### src/rtl/mem_arb_pkg.sv
// Shared encodings and default widths for the unified-memory port arbiter.
package mem_arb_pkg;

  localparam int unsigned ADDR_W_DEF     = 32;
  localparam int unsigned DATA_W_DEF     = 32;
  localparam int unsigned MEM_LAT_DEF    = 2;
  localparam int unsigned STARVE_MAX_DEF = 4;

  typedef enum logic [1:0] {
    IDLE   = 2'd0,
    ACCESS = 2'd1,
    RESP   = 2'd2
  } arb_state_e;

  typedef enum logic {
    FETCH = 1'b0,
    DATA  = 1'b1
  } arb_owner_e;

  // Bits needed to hold 0..maxval, never less than one.
  function automatic int unsigned cnt_width(input int unsigned maxval);
    return (maxval < 1) ? 1 : $clog2(maxval + 1);
  endfunction

endpackage

### src/rtl/arb_starve_ctr.sv
// Saturating count of data grants won while a fetch was waiting.
module arb_starve_ctr
  import mem_arb_pkg::*;
#(
  parameter int unsigned STARVE_MAX = STARVE_MAX_DEF
) (
  input  logic clk,
  input  logic rst,
  input  logic inc_i,
  input  logic clr_i,
  output logic at_max_o
);

  localparam int unsigned CW = cnt_width(STARVE_MAX);

  logic [CW-1:0] cnt_q, cnt_d;

  always_comb begin
    cnt_d = cnt_q;
    if (clr_i) begin
      cnt_d = '0;
    end else if (inc_i && (cnt_q != CW'(STARVE_MAX))) begin
      cnt_d = cnt_q + 1'b1;
    end
  end

  always_ff @(posedge clk or posedge rst) begin
    if (rst) begin
      cnt_q <= '0;
    end else begin
      cnt_q <= cnt_d;
    end
  end

  assign at_max_o = (cnt_q == CW'(STARVE_MAX));

endmodule

### src/rtl/mem_port_arbiter.sv
// Shares one single-port memory between instruction fetch and load/store,
// data first, with a starvation limit that forces fetch through.
module mem_port_arbiter
  import mem_arb_pkg::*;
#(
  parameter int unsigned ADDR_W     = ADDR_W_DEF,
  parameter int unsigned DATA_W     = DATA_W_DEF,
  parameter int unsigned MEM_LAT    = MEM_LAT_DEF,
  parameter int unsigned STARVE_MAX = STARVE_MAX_DEF
) (
  input  logic              clk,
  input  logic              rst,
  input  logic              if_req,
  input  logic [ADDR_W-1:0] if_addr,
  output logic              if_done,
  output logic [DATA_W-1:0] if_rdata,
  input  logic              d_req,
  input  logic              d_we,
  input  logic [ADDR_W-1:0] d_addr,
  input  logic [DATA_W-1:0] d_wdata,
  output logic              d_done,
  output logic [DATA_W-1:0] d_rdata,
  output logic              mem_en,
  output logic              mem_we,
  output logic [ADDR_W-1:0] mem_addr,
  output logic [DATA_W-1:0] mem_wdata,
  input  logic [DATA_W-1:0] mem_rdata,
  output logic              busy
);

  localparam int unsigned LW = cnt_width(MEM_LAT - 1);

  arb_state_e        state_q, state_d;
  arb_owner_e        owner_q, owner_d;
  logic [ADDR_W-1:0] addr_q, addr_d;
  logic              we_q, we_d;
  logic [DATA_W-1:0] wdata_q, wdata_d;
  logic [DATA_W-1:0] if_rdata_q, if_rdata_d;
  logic [DATA_W-1:0] d_rdata_q, d_rdata_d;
  logic [LW-1:0]     lat_q, lat_d;

  logic starve_inc, starve_clr, starve_at_max;

  arb_starve_ctr #(
    .STARVE_MAX (STARVE_MAX)
  ) u_starve (
    .clk      (clk),
    .rst      (rst),
    .inc_i    (starve_inc),
    .clr_i    (starve_clr),
    .at_max_o (starve_at_max)
  );

  always_comb begin
    state_d    = state_q;
    owner_d    = owner_q;
    addr_d     = addr_q;
    we_d       = we_q;
    wdata_d    = wdata_q;
    if_rdata_d = if_rdata_q;
    d_rdata_d  = d_rdata_q;
    lat_d      = lat_q;
    starve_inc = 1'b0;
    starve_clr = 1'b0;

    unique case (state_q)
      IDLE: begin
        if (if_req || d_req) begin
          // Data wins unless a waiting fetch has already been passed over STARVE_MAX times.
          if (d_req && !(if_req && starve_at_max)) begin
            owner_d    = DATA;
            addr_d     = d_addr;
            we_d       = d_we;
            wdata_d    = d_wdata;
            starve_inc = if_req;
          end else begin
            owner_d    = FETCH;
            addr_d     = if_addr;
            we_d       = 1'b0;
            starve_clr = 1'b1;
          end
          lat_d   = LW'(MEM_LAT - 1);
          state_d = ACCESS;
        end
      end

      ACCESS: begin
        if (lat_q == '0) begin
          if (owner_q == FETCH) begin
            if_rdata_d = mem_rdata;
          end else if (!we_q) begin
            d_rdata_d = mem_rdata;
          end
          state_d = RESP;
        end else begin
          lat_d = lat_q - 1'b1;
        end
      end

      RESP: begin
        state_d = IDLE;
      end

      default: begin
        state_d = IDLE;
      end
    endcase
  end

  always_ff @(posedge clk or posedge rst) begin
    if (rst) begin
      state_q    <= IDLE;
      owner_q    <= FETCH;
      addr_q     <= '0;
      we_q       <= 1'b0;
      wdata_q    <= '0;
      if_rdata_q <= '0;
      d_rdata_q  <= '0;
      lat_q      <= '0;
    end else begin
      state_q    <= state_d;
      owner_q    <= owner_d;
      addr_q     <= addr_d;
      we_q       <= we_d;
      wdata_q    <= wdata_d;
      if_rdata_q <= if_rdata_d;
      d_rdata_q  <= d_rdata_d;
      lat_q      <= lat_d;
    end
  end

  // Every output decodes registered state only; no request reaches an output combinationally.
  assign busy      = (state_q != IDLE);
  assign mem_en    = (state_q == ACCESS);
  assign mem_we    = (state_q == ACCESS) && (owner_q == DATA) && we_q;
  assign mem_addr  = addr_q;
  assign mem_wdata = wdata_q;
  assign if_done   = (state_q == RESP) && (owner_q == FETCH);
  assign d_done    = (state_q == RESP) && (owner_q == DATA);
  assign if_rdata  = if_rdata_q;
  assign d_rdata   = d_rdata_q;

endmodule

### config.mk
export PLATFORM = asap7
export DESIGN_NAME = mem_port_arbiter
export DESIGN_NICKNAME = d
export VERILOG_FILES = /design/src/rtl/mem_arb_pkg.sv /design/src/rtl/arb_starve_ctr.sv /design/src/rtl/mem_port_arbiter.sv
export SDC_FILE = /design/constraint.sdc
export NUM_CORES = 1
export LEC_CHECK = 0
export ABC_CLOCK_PERIOD_IN_PS = 830
export BUFFER_PORTS_ARGS = -buffer_cell BUFx2_ASAP7_75t_R
export CELL_PAD_IN_SITES_DETAIL_PLACEMENT = 1
export CELL_PAD_IN_SITES_GLOBAL_PLACEMENT = 1
export CORE_MARGIN = 1.5
export CORE_UTILIZATION = 40
export CORNER = WC
export CTS_BUF_LIST = BUFx8_ASAP7_75t_R
export DETAILED_ROUTE_END_ITERATION = 6
export PLACE_DENSITY = 0.79
export SKIP_CTS_REPAIR_TIMING = 1
export SLEW_MARGIN = 20
export SYNTH_ARGS = -nofsm -noshare
export SYNTH_HDL_FRONTEND = slang
export SYNTH_SLANG_ARGS = --single-unit
### constraint.sdc
# times in ps, capacitances in fF
create_clock -name clk -period 830 [get_ports clk]
set_input_delay 83 -clock clk [delete_from_list [all_inputs] [get_ports clk]]
set_output_delay 83 -clock clk [all_outputs]
set_load 5 [all_outputs]
---- After elaboration in Yosys (flattened, before gate mapping) ----
Index checks and enable logic that the tools add are counted.
storage, ports and cells
  input port bits ......................... 133
  flip-flop bits (word level) ............. 136
  word-level logic and storage cells ...... 56
  output and inout port bits .............. 133
cells by class
  reductions and logical operators ........ 19
  eq/ne operators ......................... 6
  add/sub/neg operators ................... 2
  bitwise logic cells ..................... 3
  mux-type cells .......................... 17
operators by type and width
  cell                                                                    number
  32-bit 2-to-1 mux                                                       1
  1-bit 2-to-1 mux                                                        10
  1-bit logical AND                                                       7
  3-bit 2-to-1 mux                                                        2
  2-bit AND reduction                                                     3
  3-bit AND reduction                                                     2
  2-bit nonzero test                                                      3
  2-bit 2-to-1 mux                                                        2
  2-bit inequality test (second input constant)                           2
  2-bit one-hot mux with 2 select lines                                   1
  4-bit AND reduction                                                     1
  3-bit by 1-bit adder with 3-bit output (second input constant)          1
  3-bit equality test (second input constant)                             1
  3-bit inequality test (second input constant)                           1
  1-bit NOT                                                               3
  2-bit by 1-bit equality test with 1-bit output (second input constant)  1
  2-bit equality test (second input constant)                             1
  2-bit logical NOT                                                       1
  1-bit one-hot mux with 2 select lines                                   1
  1-bit logical NOT                                                       1
  1-bit logical OR                                                        1
  1-bit subtractor (second input constant)                                1

---- Longest topological paths before layout ----
Gate-level depths: netlist of the first run.
  depth after elaboration ................. 10
  mapped depth ............................ 7
  depth with buffers taken out ............ 4

---- Modules after synthesis ----
Synthesis of the first run repeated with hierarchy kept, for this count alone.
second synthesis, totals
  cells, all modules ...................... 696
  area total of the unflattened synthesis .. 99.494 µm²
modules (own cells, without submodules)
  module            instances  area each (µm²)  cells an instance  seq. area each (µm²)
  mem_port_arbiter  1          97.059           676                50.418
  arb_starve_ctr    1          2.435            20                 1.137

---- Worst setup path after synthesis of the first run ----
No wires, ideal clock.
  kind .................................... register to register
  start ................................... register u_starve.cnt_q[0]
  end ..................................... register addr_q[10] (netlist: mem_addr[10])
  slack ................................... 435.6 ps
  cell stages (with the launch flop) ...... 7
  library setup time ...................... 35.7 ps
  clock period less this slack ............ 394.4 ps
  data required time ...................... 794.3 ps
  arrival time ............................ 358.6 ps
  buffers on the path ..................... 2
  path through ............................ DFFASRHQNx1 > NAND2x1 > OR3x1 > AND4x1 > BUFx3 > BUFx2 > AO221x1
between the ends
  word-level cells in the longest chain between the ends .. 5
ends and longest elaborated chain
  element                   line                     RTL
  start: declaration        arb_starve_ctr.sv:16     logic [CW-1:0] cnt_q, cnt_d;
  start signal: assignment  arb_starve_ctr.sv:31     cnt_q <= cnt_d;
  3-bit equality test       arb_starve_ctr.sv:35     assign at_max_o = (cnt_q == CW'(STARVE_MAX));
  1-bit logical AND         mem_port_arbiter.sv:70   if (d_req && !(if_req && starve_at_max)) begin
  1-bit logical NOT         mem_port_arbiter.sv:70
  1-bit logical AND         mem_port_arbiter.sv:70
  32-bit 2-to-1 mux         mem_port_arbiter.sv:70
  end signal: assignment    mem_port_arbiter.sv:123  addr_q <= addr_d;
  end: declaration          mem_port_arbiter.sv:35   logic [ADDR_W-1:0] addr_q, addr_d;
Every way passes these cells.
A chain may end at the register's enable or synchronous reset.

---- Worst setup path after layout of the first run ----
  start ................................... register state_q[1]
  end ..................................... register addr_q[25] (netlist: mem_addr[25])
between the ends
  word-level cells in the longest chain between the ends .. 2
ends and longest elaborated chain
  element                        line                     RTL
  start: declaration             mem_port_arbiter.sv:33   arb_state_e state_q, state_d;
  start signal: assignment       mem_port_arbiter.sv:121  state_q <= state_d;
  2-bit logical NOT              mem_port_arbiter.sv:66   unique case (state_q)
  2-bit AND reduction (no line)  -
Every way passes these cells.

==> results.yml, run 1 <==
synthesis:
  synth-seq-cells: 136
  syn_inst: 595
  syn_area_um2: 89.6
  ys_types: 28
  ys_seq_area_share_pct: 57.5
  postSynthAreaPerCell_um2: 0.151
  ys_warn_count: 1
setup_path:
  worstSetupEndpointType: "flop"
  critPathKind: "reg2reg"
  required_ps: 886
  crit_fanout: 25
  cp.arrival_ps: 585
  start_kind: "flop"
final_layout:
  area_delta_synth_final_pct: 34.0
  insertedDiodeCount: 0
  fin_util_pct: 55.3
  drive_above_1_share_pct: 44.1
  final_nets: 1122
route:
  wl_per_cell_um: 2.13
  first_iter_violations: 199
  m2_length_um: 844
  ant_nets: 0
  wl_m4_um: 365
  drt-pass1-iter-count: 4
  routed_via_density: 5.99
  finalWirelength_mm: 2.36
  routed-wl-m3_um: 976
  drc: 0
  num_vias: 6633
clock_tree:
  cts_tree: "done"
  clock_path_buffers: 2
  clk_latency_ps: 91
  path_clk_slew_ps: 24
  clkSinkCount: 136
  root_buffer: "BUFx8"
  ctsHtreeMaxLevel: 4
  numCtsBuffers: 17
sta:
  fin_ws_ps: 301
  setup-tns-final_ps: 0
  final_max_slew_viol_count: 0
  period_needed_ps: 529
  max_freq_mhz: 1890
  rsz0062_at_grt: "false"
  hold_viol: 0
  finalSetupViolations: 0
  worstMarginPinSlew_ps: 234
  skew_ps: 8.31
  finalCritPeriodShare_pct: 63.8
  max_slew_margin_pct: 27.0
floorplanning:
  start_util_pct: 41.3
  die_w_um: 18.0
  coreArea_um2: 217
  row_count: 54
  ios: 266
  fp.dieH_um: 18.0
  dieArea_um2: 323
run:
  drv_cap: 0
global_route:
  grt_usage_pct: 8.76
  grt_overflow_total: 0
  grt_pass1_wl_mm: 3.58
  first_global_vias: 6409
  grt_max_degree: 70
power_and_ir_drop:
  p_per_area_mw_per_mm2: 7850
  p_leak_nw: 1050
  peakVddDrop_mv: 2.35
placement:
  gp_congestion: 0.554
  io_buffer_count: 265
  pre_cts_ws_ps: 299
  detailed_place_hpwl_mm: 1.81
run_status:
  outcome: "completed"
hold_path:
  hold_class: "in2async"
==> state kept, by name (all words and copies together), names as in the netlist <==
register / cells
d_rdata: 32
if_rdata: 32
lat_q: 1
mem_addr: 32
mem_wdata: 32
owner_q: 1
state_q: 2
u_starve.cnt_q: 3
we_q: 1
==> layout by cell type (no fill, tap or decap), types with 2 or more instances in the layout <==
cell	instances
INVx1	138
BUFx8	17
OR2x2	32
NAND2x1	67
OA21x2	98
BUFx5	3
TIEHIx1	136
INVx4	5
AND3x1	5
BUFx2	267
INVx5	2
DFFASRHQNx1	136
INVx2	2
AO221x1	32
NOR2x1	34
AO21x1	2
XNOR2x2	2
INVx3	6
AND2x2	2
OR3x1	2
==> cells by family (layout without fill, tap and decap cells) <==
family | count (synthesis) | count (layout) | synth area share, %
DFF | 136 | 136 | 57.5
buffers and inverters | 173 | 443 | 10.3
xor gates and xnor gates | 2 | 2 | 0.358
other | 1 | 136 | 0.0488
AOI/OAI and AO/OA | 137 | 137 | 17.4
and+or+nand+nor | 146 | 146 | 14.4
==> path summary, 6_finish.rpt <==
| check | startpoint | endpoint | slack [ps] | depth (start not counted) |
|---|---|---|---|---|
| max in group asynchronous | rst | if_rdata[5] | 610 | 4 |
| worst max-delay path | state_q[1] | mem_addr[25] | 301 | 5 |
| worst min-delay path | rst | mem_wdata[27] | 6 | 2 |
| worst max register to register | state_q[1] | mem_addr[25] | 301 | 5 |
| min in group clk | mem_rdata[7] | d_rdata[7] | 26 | 2 |
| worst min register to register | u_starve.cnt_q[0] | u_starve.cnt_q[0] | 97 | 1 |
==> critical path, stage by stage, from the launching register on <==
cell and delay [ps]:
DFFASRHQNx1 136, OA211x2 96, INVx3 25, AOI21x1 63, BUFx2 103, AO221x1 66
==> per-layer routing <==
layer  vias up  track usage [%]  share of wire, %
M1        2492                -                 -
M2        3531             17.9                36
M3         460             14.9                41
M4         148             6.73                15
M5           2             4.31               7.1
M6           0                0                 0
M7           -                0                 0
==> report_power, final <==
part	leakage, nW	internal [mW]	switching (mW)	total [mW]
Combinational	630	0.207	0.291	0.500
Clock	71.7	0.0594	0.0591	0.119
Sequential	348	0.275	0.0499	0.325
Total	1050	0.541	0.400	0.943
==> per-stage QoR <==
step           cell area, µm²  hold WS [ps]  power [mW]  instances
6_report                  120          6.37       0.943       1108
3_3_place_gp              116          95.7       0.825       1076
2_1_floorplan            95.5          91.2       0.714        730
3_5_place_dp              116          97.0       0.831       1076
5_1_grt                   120          1.06       0.979       1108
4_1_cts                   120          24.6       0.950       1106
==> cells in the mapped netlist (all sizes together) <==
cell type | instances | area [µm²]
INV | 140 | 6.17
NAND3 | 1 | 0.160
AO31 | 1 | 0.233
OR5 | 1 | 0.117
NAND2 | 67 | 5.86
DFFASRHQN | 136 | 51.6
XNOR2 | 2 | 0.321
AO22 | 1 | 0.131
OR2 | 32 | 2.80
OR4 | 1 | 0.102
BUF | 33 | 3.06
AO21 | 2 | 0.175
AND2 | 2 | 0.175
OA21 | 98 | 10.0
OAI22 | 1 | 0.146
AO221 | 32 | 4.67
AND3 | 5 | 0.437
NOR2 | 34 | 2.97
OA211 | 1 | 0.117
AND4 | 1 | 0.102
TIEHI | 1 | 0.0437
AOI21 | 1 | 0.117
OR3 | 2 | 0.175
==> area by class of cell <==
class,count,area (µm²)
clock buffers,17,2.97
clock inverters,13,1.02
fillers,1626,97.1
inverters,140,6.21
multi-input cells,285,28.8
flip-flops and latches,136,51.6
well taps,108,3.15
tie cells,136,5.95
repair buffers,273,20.5
Power figures use the tool's default switching activity.
==> run 2: changes to the inputs <==
--- a/config.mk
+++ b/config.mk
@@ -5,7 +5,7 @@
 export SDC_FILE = /design/constraint.sdc
 export NUM_CORES = 1
 export LEC_CHECK = 0
-export ABC_CLOCK_PERIOD_IN_PS = 830
+export ABC_CLOCK_PERIOD_IN_PS = 540
 export BUFFER_PORTS_ARGS = -buffer_cell BUFx2_ASAP7_75t_R
 export CELL_PAD_IN_SITES_DETAIL_PLACEMENT = 1
 export CELL_PAD_IN_SITES_GLOBAL_PLACEMENT = 1
==> constraint.sdc (replaced) <==
# times in ps, capacitances in fF
create_clock -name clk -period 540 [get_ports clk]
set_input_delay 54 -clock clk [delete_from_list [all_inputs] [get_ports clk]]
set_output_delay 54 -clock clk [all_outputs]
set_load 5 [all_outputs]
==> run 2 against run 1 <==
  * Die area unchanged
  * Critical path type unchanged
  * Count of clock-buffer cells in the layout increased by 1
  * Combinational power is 64% higher
  * Largest cell class unchanged
  * Flip-flop and latch count is the same
==> results.yml, run 2 (synthesized netlist as in run 1, its figures left out) <==
run_status:
  outcome: "completed"
clock_tree:
  path_clk_slew_ps: 22
  clock_path_buffers: 2
  cts_tree: "done"
  ctsHtreeMaxLevel: 4
  root_buffer: "BUFx8"
  clk_latency_ps: 88
  numCtsBuffers: 17
  clkSinkCount: 136
route:
  routed_via_density: 6.03
  finalWirelength_mm: 2.59
  ant_nets: 0
  wl_per_cell_um: 2.15
  drt-pass1-iter-count: 4
  drc: 0
  first_iter_violations: 152
  num_vias: 7267
final_layout:
  final_nets: 1220
  fill_cells: 1685
  drive_above_1_share_pct: 49.2
  insertedDiodeCount: 0
  final_common_cell: "BUFx2"
  most-common-layout-cells: "BUFx2, INVx1, DFFASRHQNx1, TIEHIx1, OA21x2"
  area_delta_synth_final_pct: 41.9
sta:
  skew_ps: 4.80
  finalCritPeriodShare_pct: 88.5
  finalSetupViolations: 0
  setup-tns-final_ps: 0
  rsz0062_at_grt: "false"
  worstMarginPinSlew_ps: 183
  final_max_slew_viol_count: 0
  max_slew_margin_pct: 42.9
  period_needed_ps: 478
  hold_viol: 0
  fin_ws_ps: 62.0
  max_freq_mhz: 2090
power_and_ir_drop:
  p_leak_nw: 1150
  p_comb_share_pct: 54.4
  sequentialPowerShare_pct: 33.3
  clockPowerShare_pct: 12.4
  switchingPower_mw: 0.634
  peakVddDrop_mv: 3.12
  p_int_mw: 0.870
  total_power_mw: 1.51
  p_sw_share_pct: 42.1
  p_per_area_mw_per_mm2: 11800
setup_path:
  r2r_slack_ps: 62
  critPathKind: "reg2reg"
  path_cells: "OA211x2, INVx3, AOI21x1, BUFx3, AO221x1, BUFx2"
  reg2reg_depth: 6
  crit_family: "compound AO/OA/AOI/OAI gates"
  start_kind: "flop"
  critPathBufInv: 3
  required_ps: 597
  cp.arrival_ps: 535
  slowest_stage: "DFFASRHQNx1"
  crit_fanout: 34
  r2r_start: "state_q[1]"
  cp_slowest_stage_delay_ps: 136
  worstSetupEndpointType: "flop"
  reg2reg_to: "mem_addr[4]"
floorplanning:
  row_count: 54
  fp.dieH_um: 18.0
  ios: 266
  dieArea_um2: 323
  coreArea_um2: 217
  die_w_um: 18.0
  start_util_pct: 41.3
global_route:
  first_global_vias: 6600
  grt_max_degree: 65
  grt_usage_pct: 8.82
  grt_pass1_wl_mm: 3.60
  grt_overflow_total: 0
hold_path:
  hold_start: "d_addr[3]"
  hold_class: "in2reg"
  hold_end: "mem_addr[3]"
  hold_depth: 2
placement:
  pre_cts_ws_ps: 91.9
  detailed_place_hpwl_mm: 1.82
  gp_congestion: 0.552
  io_buffer_count: 265
run:
  drv_cap: 0
==> run 2: cell types whose count changed in the layout (fill, tap and decap cells not counted), moves of 2 or more <==
| cell | delta |
|---|---|
| BUFx2 | +94 |
| BUFx3 | +4 |
| BUFx6f | +3 |
| INVx2 | +2 |
| INVx3 | -2 |
==> run 2: routing by layer <==
| layer | GRT usage [%] | wire length (µm) | up-vias |
|---|---|---|---|
| M7 | 0 | 0 | - |
| M6 | 0 | 0 | 0 |
| M5 | 3.49 | 154 | 0 |
| M4 | 7.40 | 407 | 148 |
| M3 | 15.3 | 1160 | 555 |
| M2 | 17.9 | 871 | 3876 |
| M1 | - | - | 2688 |
==> run 2: how the worst max path moves through the flow <==
stage / start / end / slack [ps] / depth (start not counted)
after floorplan: u_starve.cnt_q[0] / mem_addr[10] / 146 / 6
after global placement: state_q[1] / mem_addr[11] / 102 / 5
after detailed placement: state_q[1] / mem_addr[7] / 92 / 5
after CTS: state_q[0] / mem_we / 76 / 5
after global routing: state_q[1] / mem_addr[24] / 45 / 6
final: state_q[1] / mem_addr[4] / 62 / 6
==> run 2: per-stage QoR <==
stage / std cells / area, µm² / util (%) / hold WS (ps)
6_report: 1206 / 127 / 58.5 / 5.07
5_1_grt: 1206 / 127 / 58.5 / 0.233
4_1_cts: 1110 / 120 / 55.3 / -4.30
3_5_place_dp: 1080 / 116 / 53.4 / 94.5
3_3_place_gp: 1080 / 116 / 53.4 / 93.9
2_1_floorplan: 730 / 95.6 / - / 65.6
==> run 2: final cells by class <==
type	instances	area, µm²	area share [%]
clock buffers	18	3.15	2.48
clock inverters	12	0.962	0.756
inverters	140	6.23	4.89
well taps	108	3.15	2.48
multi-input cells	285	28.8	22.6
repair buffers	371	27.4	21.6
flip-flops and latches	136	51.6	40.5
tie cells	136	5.95	4.68
==> run 2: worst register-to-register path, stage by stage (launching register included) <==
cell and delay [ps]:
DFFASRHQNx1 136, OA211x2 88, INVx3 22, AOI21x1 20
BUFx3 73, AO221x1 79, BUFx2 28
==> run 2: power by group through the flow <==
stage / Clock [mW] / Sequential, mW / Combinational [mW]
after floorplan: 0 / 0.491 / 0.604
after global placement: 0 / 0.503 / 0.767
after detailed placement: 0 / 0.504 / 0.774
after CTS: 0.189 / 0.500 / 0.777
after global routing: 0.197 / 0.508 / 0.857
final: 0.187 / 0.501 / 0.819
==> run 3: changes to the inputs <==
--- a/config.mk
+++ b/config.mk
@@ -15,6 +15,7 @@
 export CTS_BUF_LIST = BUFx8_ASAP7_75t_R
 export DETAILED_ROUTE_END_ITERATION = 6
 export PLACE_DENSITY = 0.79
+export RECOVER_POWER = 25
 export SKIP_CTS_REPAIR_TIMING = 1
 export SLEW_MARGIN = 20
 export SYNTH_ARGS = -nofsm -noshare
==> run 3 against run 2 <==
  * Sequential share of layout area about the same
  * Clock skew about the same
  * Final area about the same
  * Hold slack got worse by 0.13 ps
  * Count of clock-buffer cells in the layout unchanged
  * Setup slack improved by 1.1 ps
  * Register-to-register slack about the same
  * Power about the same
  * Largest cell class unchanged
==> results.yml, run 3 (synthesized netlist as in run 1, its figures left out) <==
setup_path:
  worstSetupEndpointType: "flop"
  crit_fanout: 34
  path_cells: "OA211x2, INVx3, AOI21x1, BUFx3, AO221x1, BUFx2"
  critPathBufInv: 3
  slowest_stage: "DFFASRHQNx1"
  required_ps: 597
  cp.arrival_ps: 534
  cp_slowest_stage_delay_ps: 136
  start_kind: "flop"
  crit_family: "compound AO/OA/AOI/OAI gates"
  critPathKind: "reg2reg"
sta:
  setup-tns-final_ps: 0
  worstMarginPinSlew_ps: 312
  hold_viol: 0
  finalCritPeriodShare_pct: 88.3
  fin_hold_ws_ps: 4.94
  max_slew_margin_pct: 2.51
  max_freq_mhz: 2100
  final_max_slew_viol_count: 0
  rsz0062_at_grt: "false"
  fin_ws_ps: 63.1
  finalSetupViolations: 0
  period_needed_ps: 477
  skew_ps: 4.83
power_and_ir_drop:
  peakVddDrop_mv: 3.12
  p_per_area_mw_per_mm2: 11900
  total_power_mw: 1.51
  sequentialPowerShare_pct: 33.3
  p_leak_nw: 1140
  p_sw_share_pct: 42.1
  p_int_mw: 0.870
  switchingPower_mw: 0.635
  clockPowerShare_pct: 12.4
  p_comb_share_pct: 54.3
floorplanning:
  fp.dieH_um: 18.0
  row_count: 54
  dieArea_um2: 323
  start_util_pct: 41.3
  ios: 266
  coreArea_um2: 217
  die_w_um: 18.0
final_layout:
  multi_input_area_um2: 28.8
  final_cell_area_um2: 127
  drive_above_1_share_pct: 49.2
  insertedDiodeCount: 0
  fin_util_pct: 58.5
  fill_cells: 1689
  final_nets: 1220
  final_common_cell: "BUFx2"
  most-common-layout-cells: "BUFx2, INVx1, DFFASRHQNx1, TIEHIx1, OA21x2"
  stdcell_count: 1206
  area_delta_synth_final_pct: 41.8
  final-seq-area_um2: 51.6
run:
  drv_cap: 0
clock_tree:
  numCtsBuffers: 17
  path_clk_slew_ps: 22
  clkSinkCount: 136
  cts_tree: "done"
  ctsHtreeMaxLevel: 4
  clock_path_buffers: 2
  root_buffer: "BUFx8"
  clk_latency_ps: 88
route:
  first_iter_violations: 129
  routed_via_density: 6.03
  num_vias: 7273
  wl_per_cell_um: 2.15
  ant_nets: 0
  drt-pass1-iter-count: 4
  finalWirelength_mm: 2.60
  drc: 0
placement:
  io_buffer_count: 265
  gp_congestion: 0.552
  dpl-instance-area_um2: 116
  pre_cts_ws_ps: 91.9
  dp_cells: 1080
  detailed_place_hpwl_mm: 1.82
global_route:
  grt_pass1_wl_mm: 3.60
  first_global_vias: 6600
  grt_overflow_total: 0
  grt_usage_pct: 8.82
  grt_max_degree: 65
hold_path:
  hold_class: "in2reg"
run_status:
  outcome: "completed"
[run 3: final cells by class]
class | instances | area share, %
clock buffer | 18 | 2.48
clock inverter | 12 | 0.757
tap | 108 | 2.48
timing repair buffer | 371 | 21.5
inverter | 140 | 4.90
sequential | 136 | 40.6
multi-input combinational | 285 | 22.7
tie | 136 | 4.68
[run 3: worst register-to-register path: stages (launching register included)]
cell,delay [ps]
DFFASRHQNx1,136
OA211x2,88
INVx3,22
AOI21x1,20
BUFx3,74
AO221x1,77
BUFx2,28
[run 3: metal layers]
| layer | up-vias | global-route usage [%] | wire [µm] |
|---|---|---|---|
| M1 | 2688 | - | - |
| M2 | 3891 | 17.9 | 866 |
| M3 | 551 | 15.3 | 1170 |
| M4 | 143 | 7.40 | 411 |
| M5 | 0 | 3.49 | 153 |
| M6 | 0 | 0 | 0 |
| M7 | - | 0 | 0 |
[run 3: final timing paths]
kind | start | to | slack (ps) | cells after the start
setup / recovery | state_q[1] | mem_addr[4] | 63 | 6
hold / removal | d_addr[3] | mem_addr[3] | 5 | 2
setup reg to reg | state_q[1] | mem_addr[4] | 63 | 6
hold reg to reg | u_starve.cnt_q[0] | u_starve.cnt_q[0] | 99 | 1
max in group asynchronous | rst | mem_addr[15] | 265 | 4
min in group asynchronous | rst | d_rdata[27] | 24 | 3
[run 3: power by group through the flow]
stage	Combinational [mW]	Sequential, mW	Clock (mW)
CTS	0.777	0.500	0.189
detailed placement	0.774	0.504	0
global placement	0.767	0.503	0
global route	0.857	0.508	0.197
floorplan	0.604	0.491	0
finish	0.819	0.501	0.187
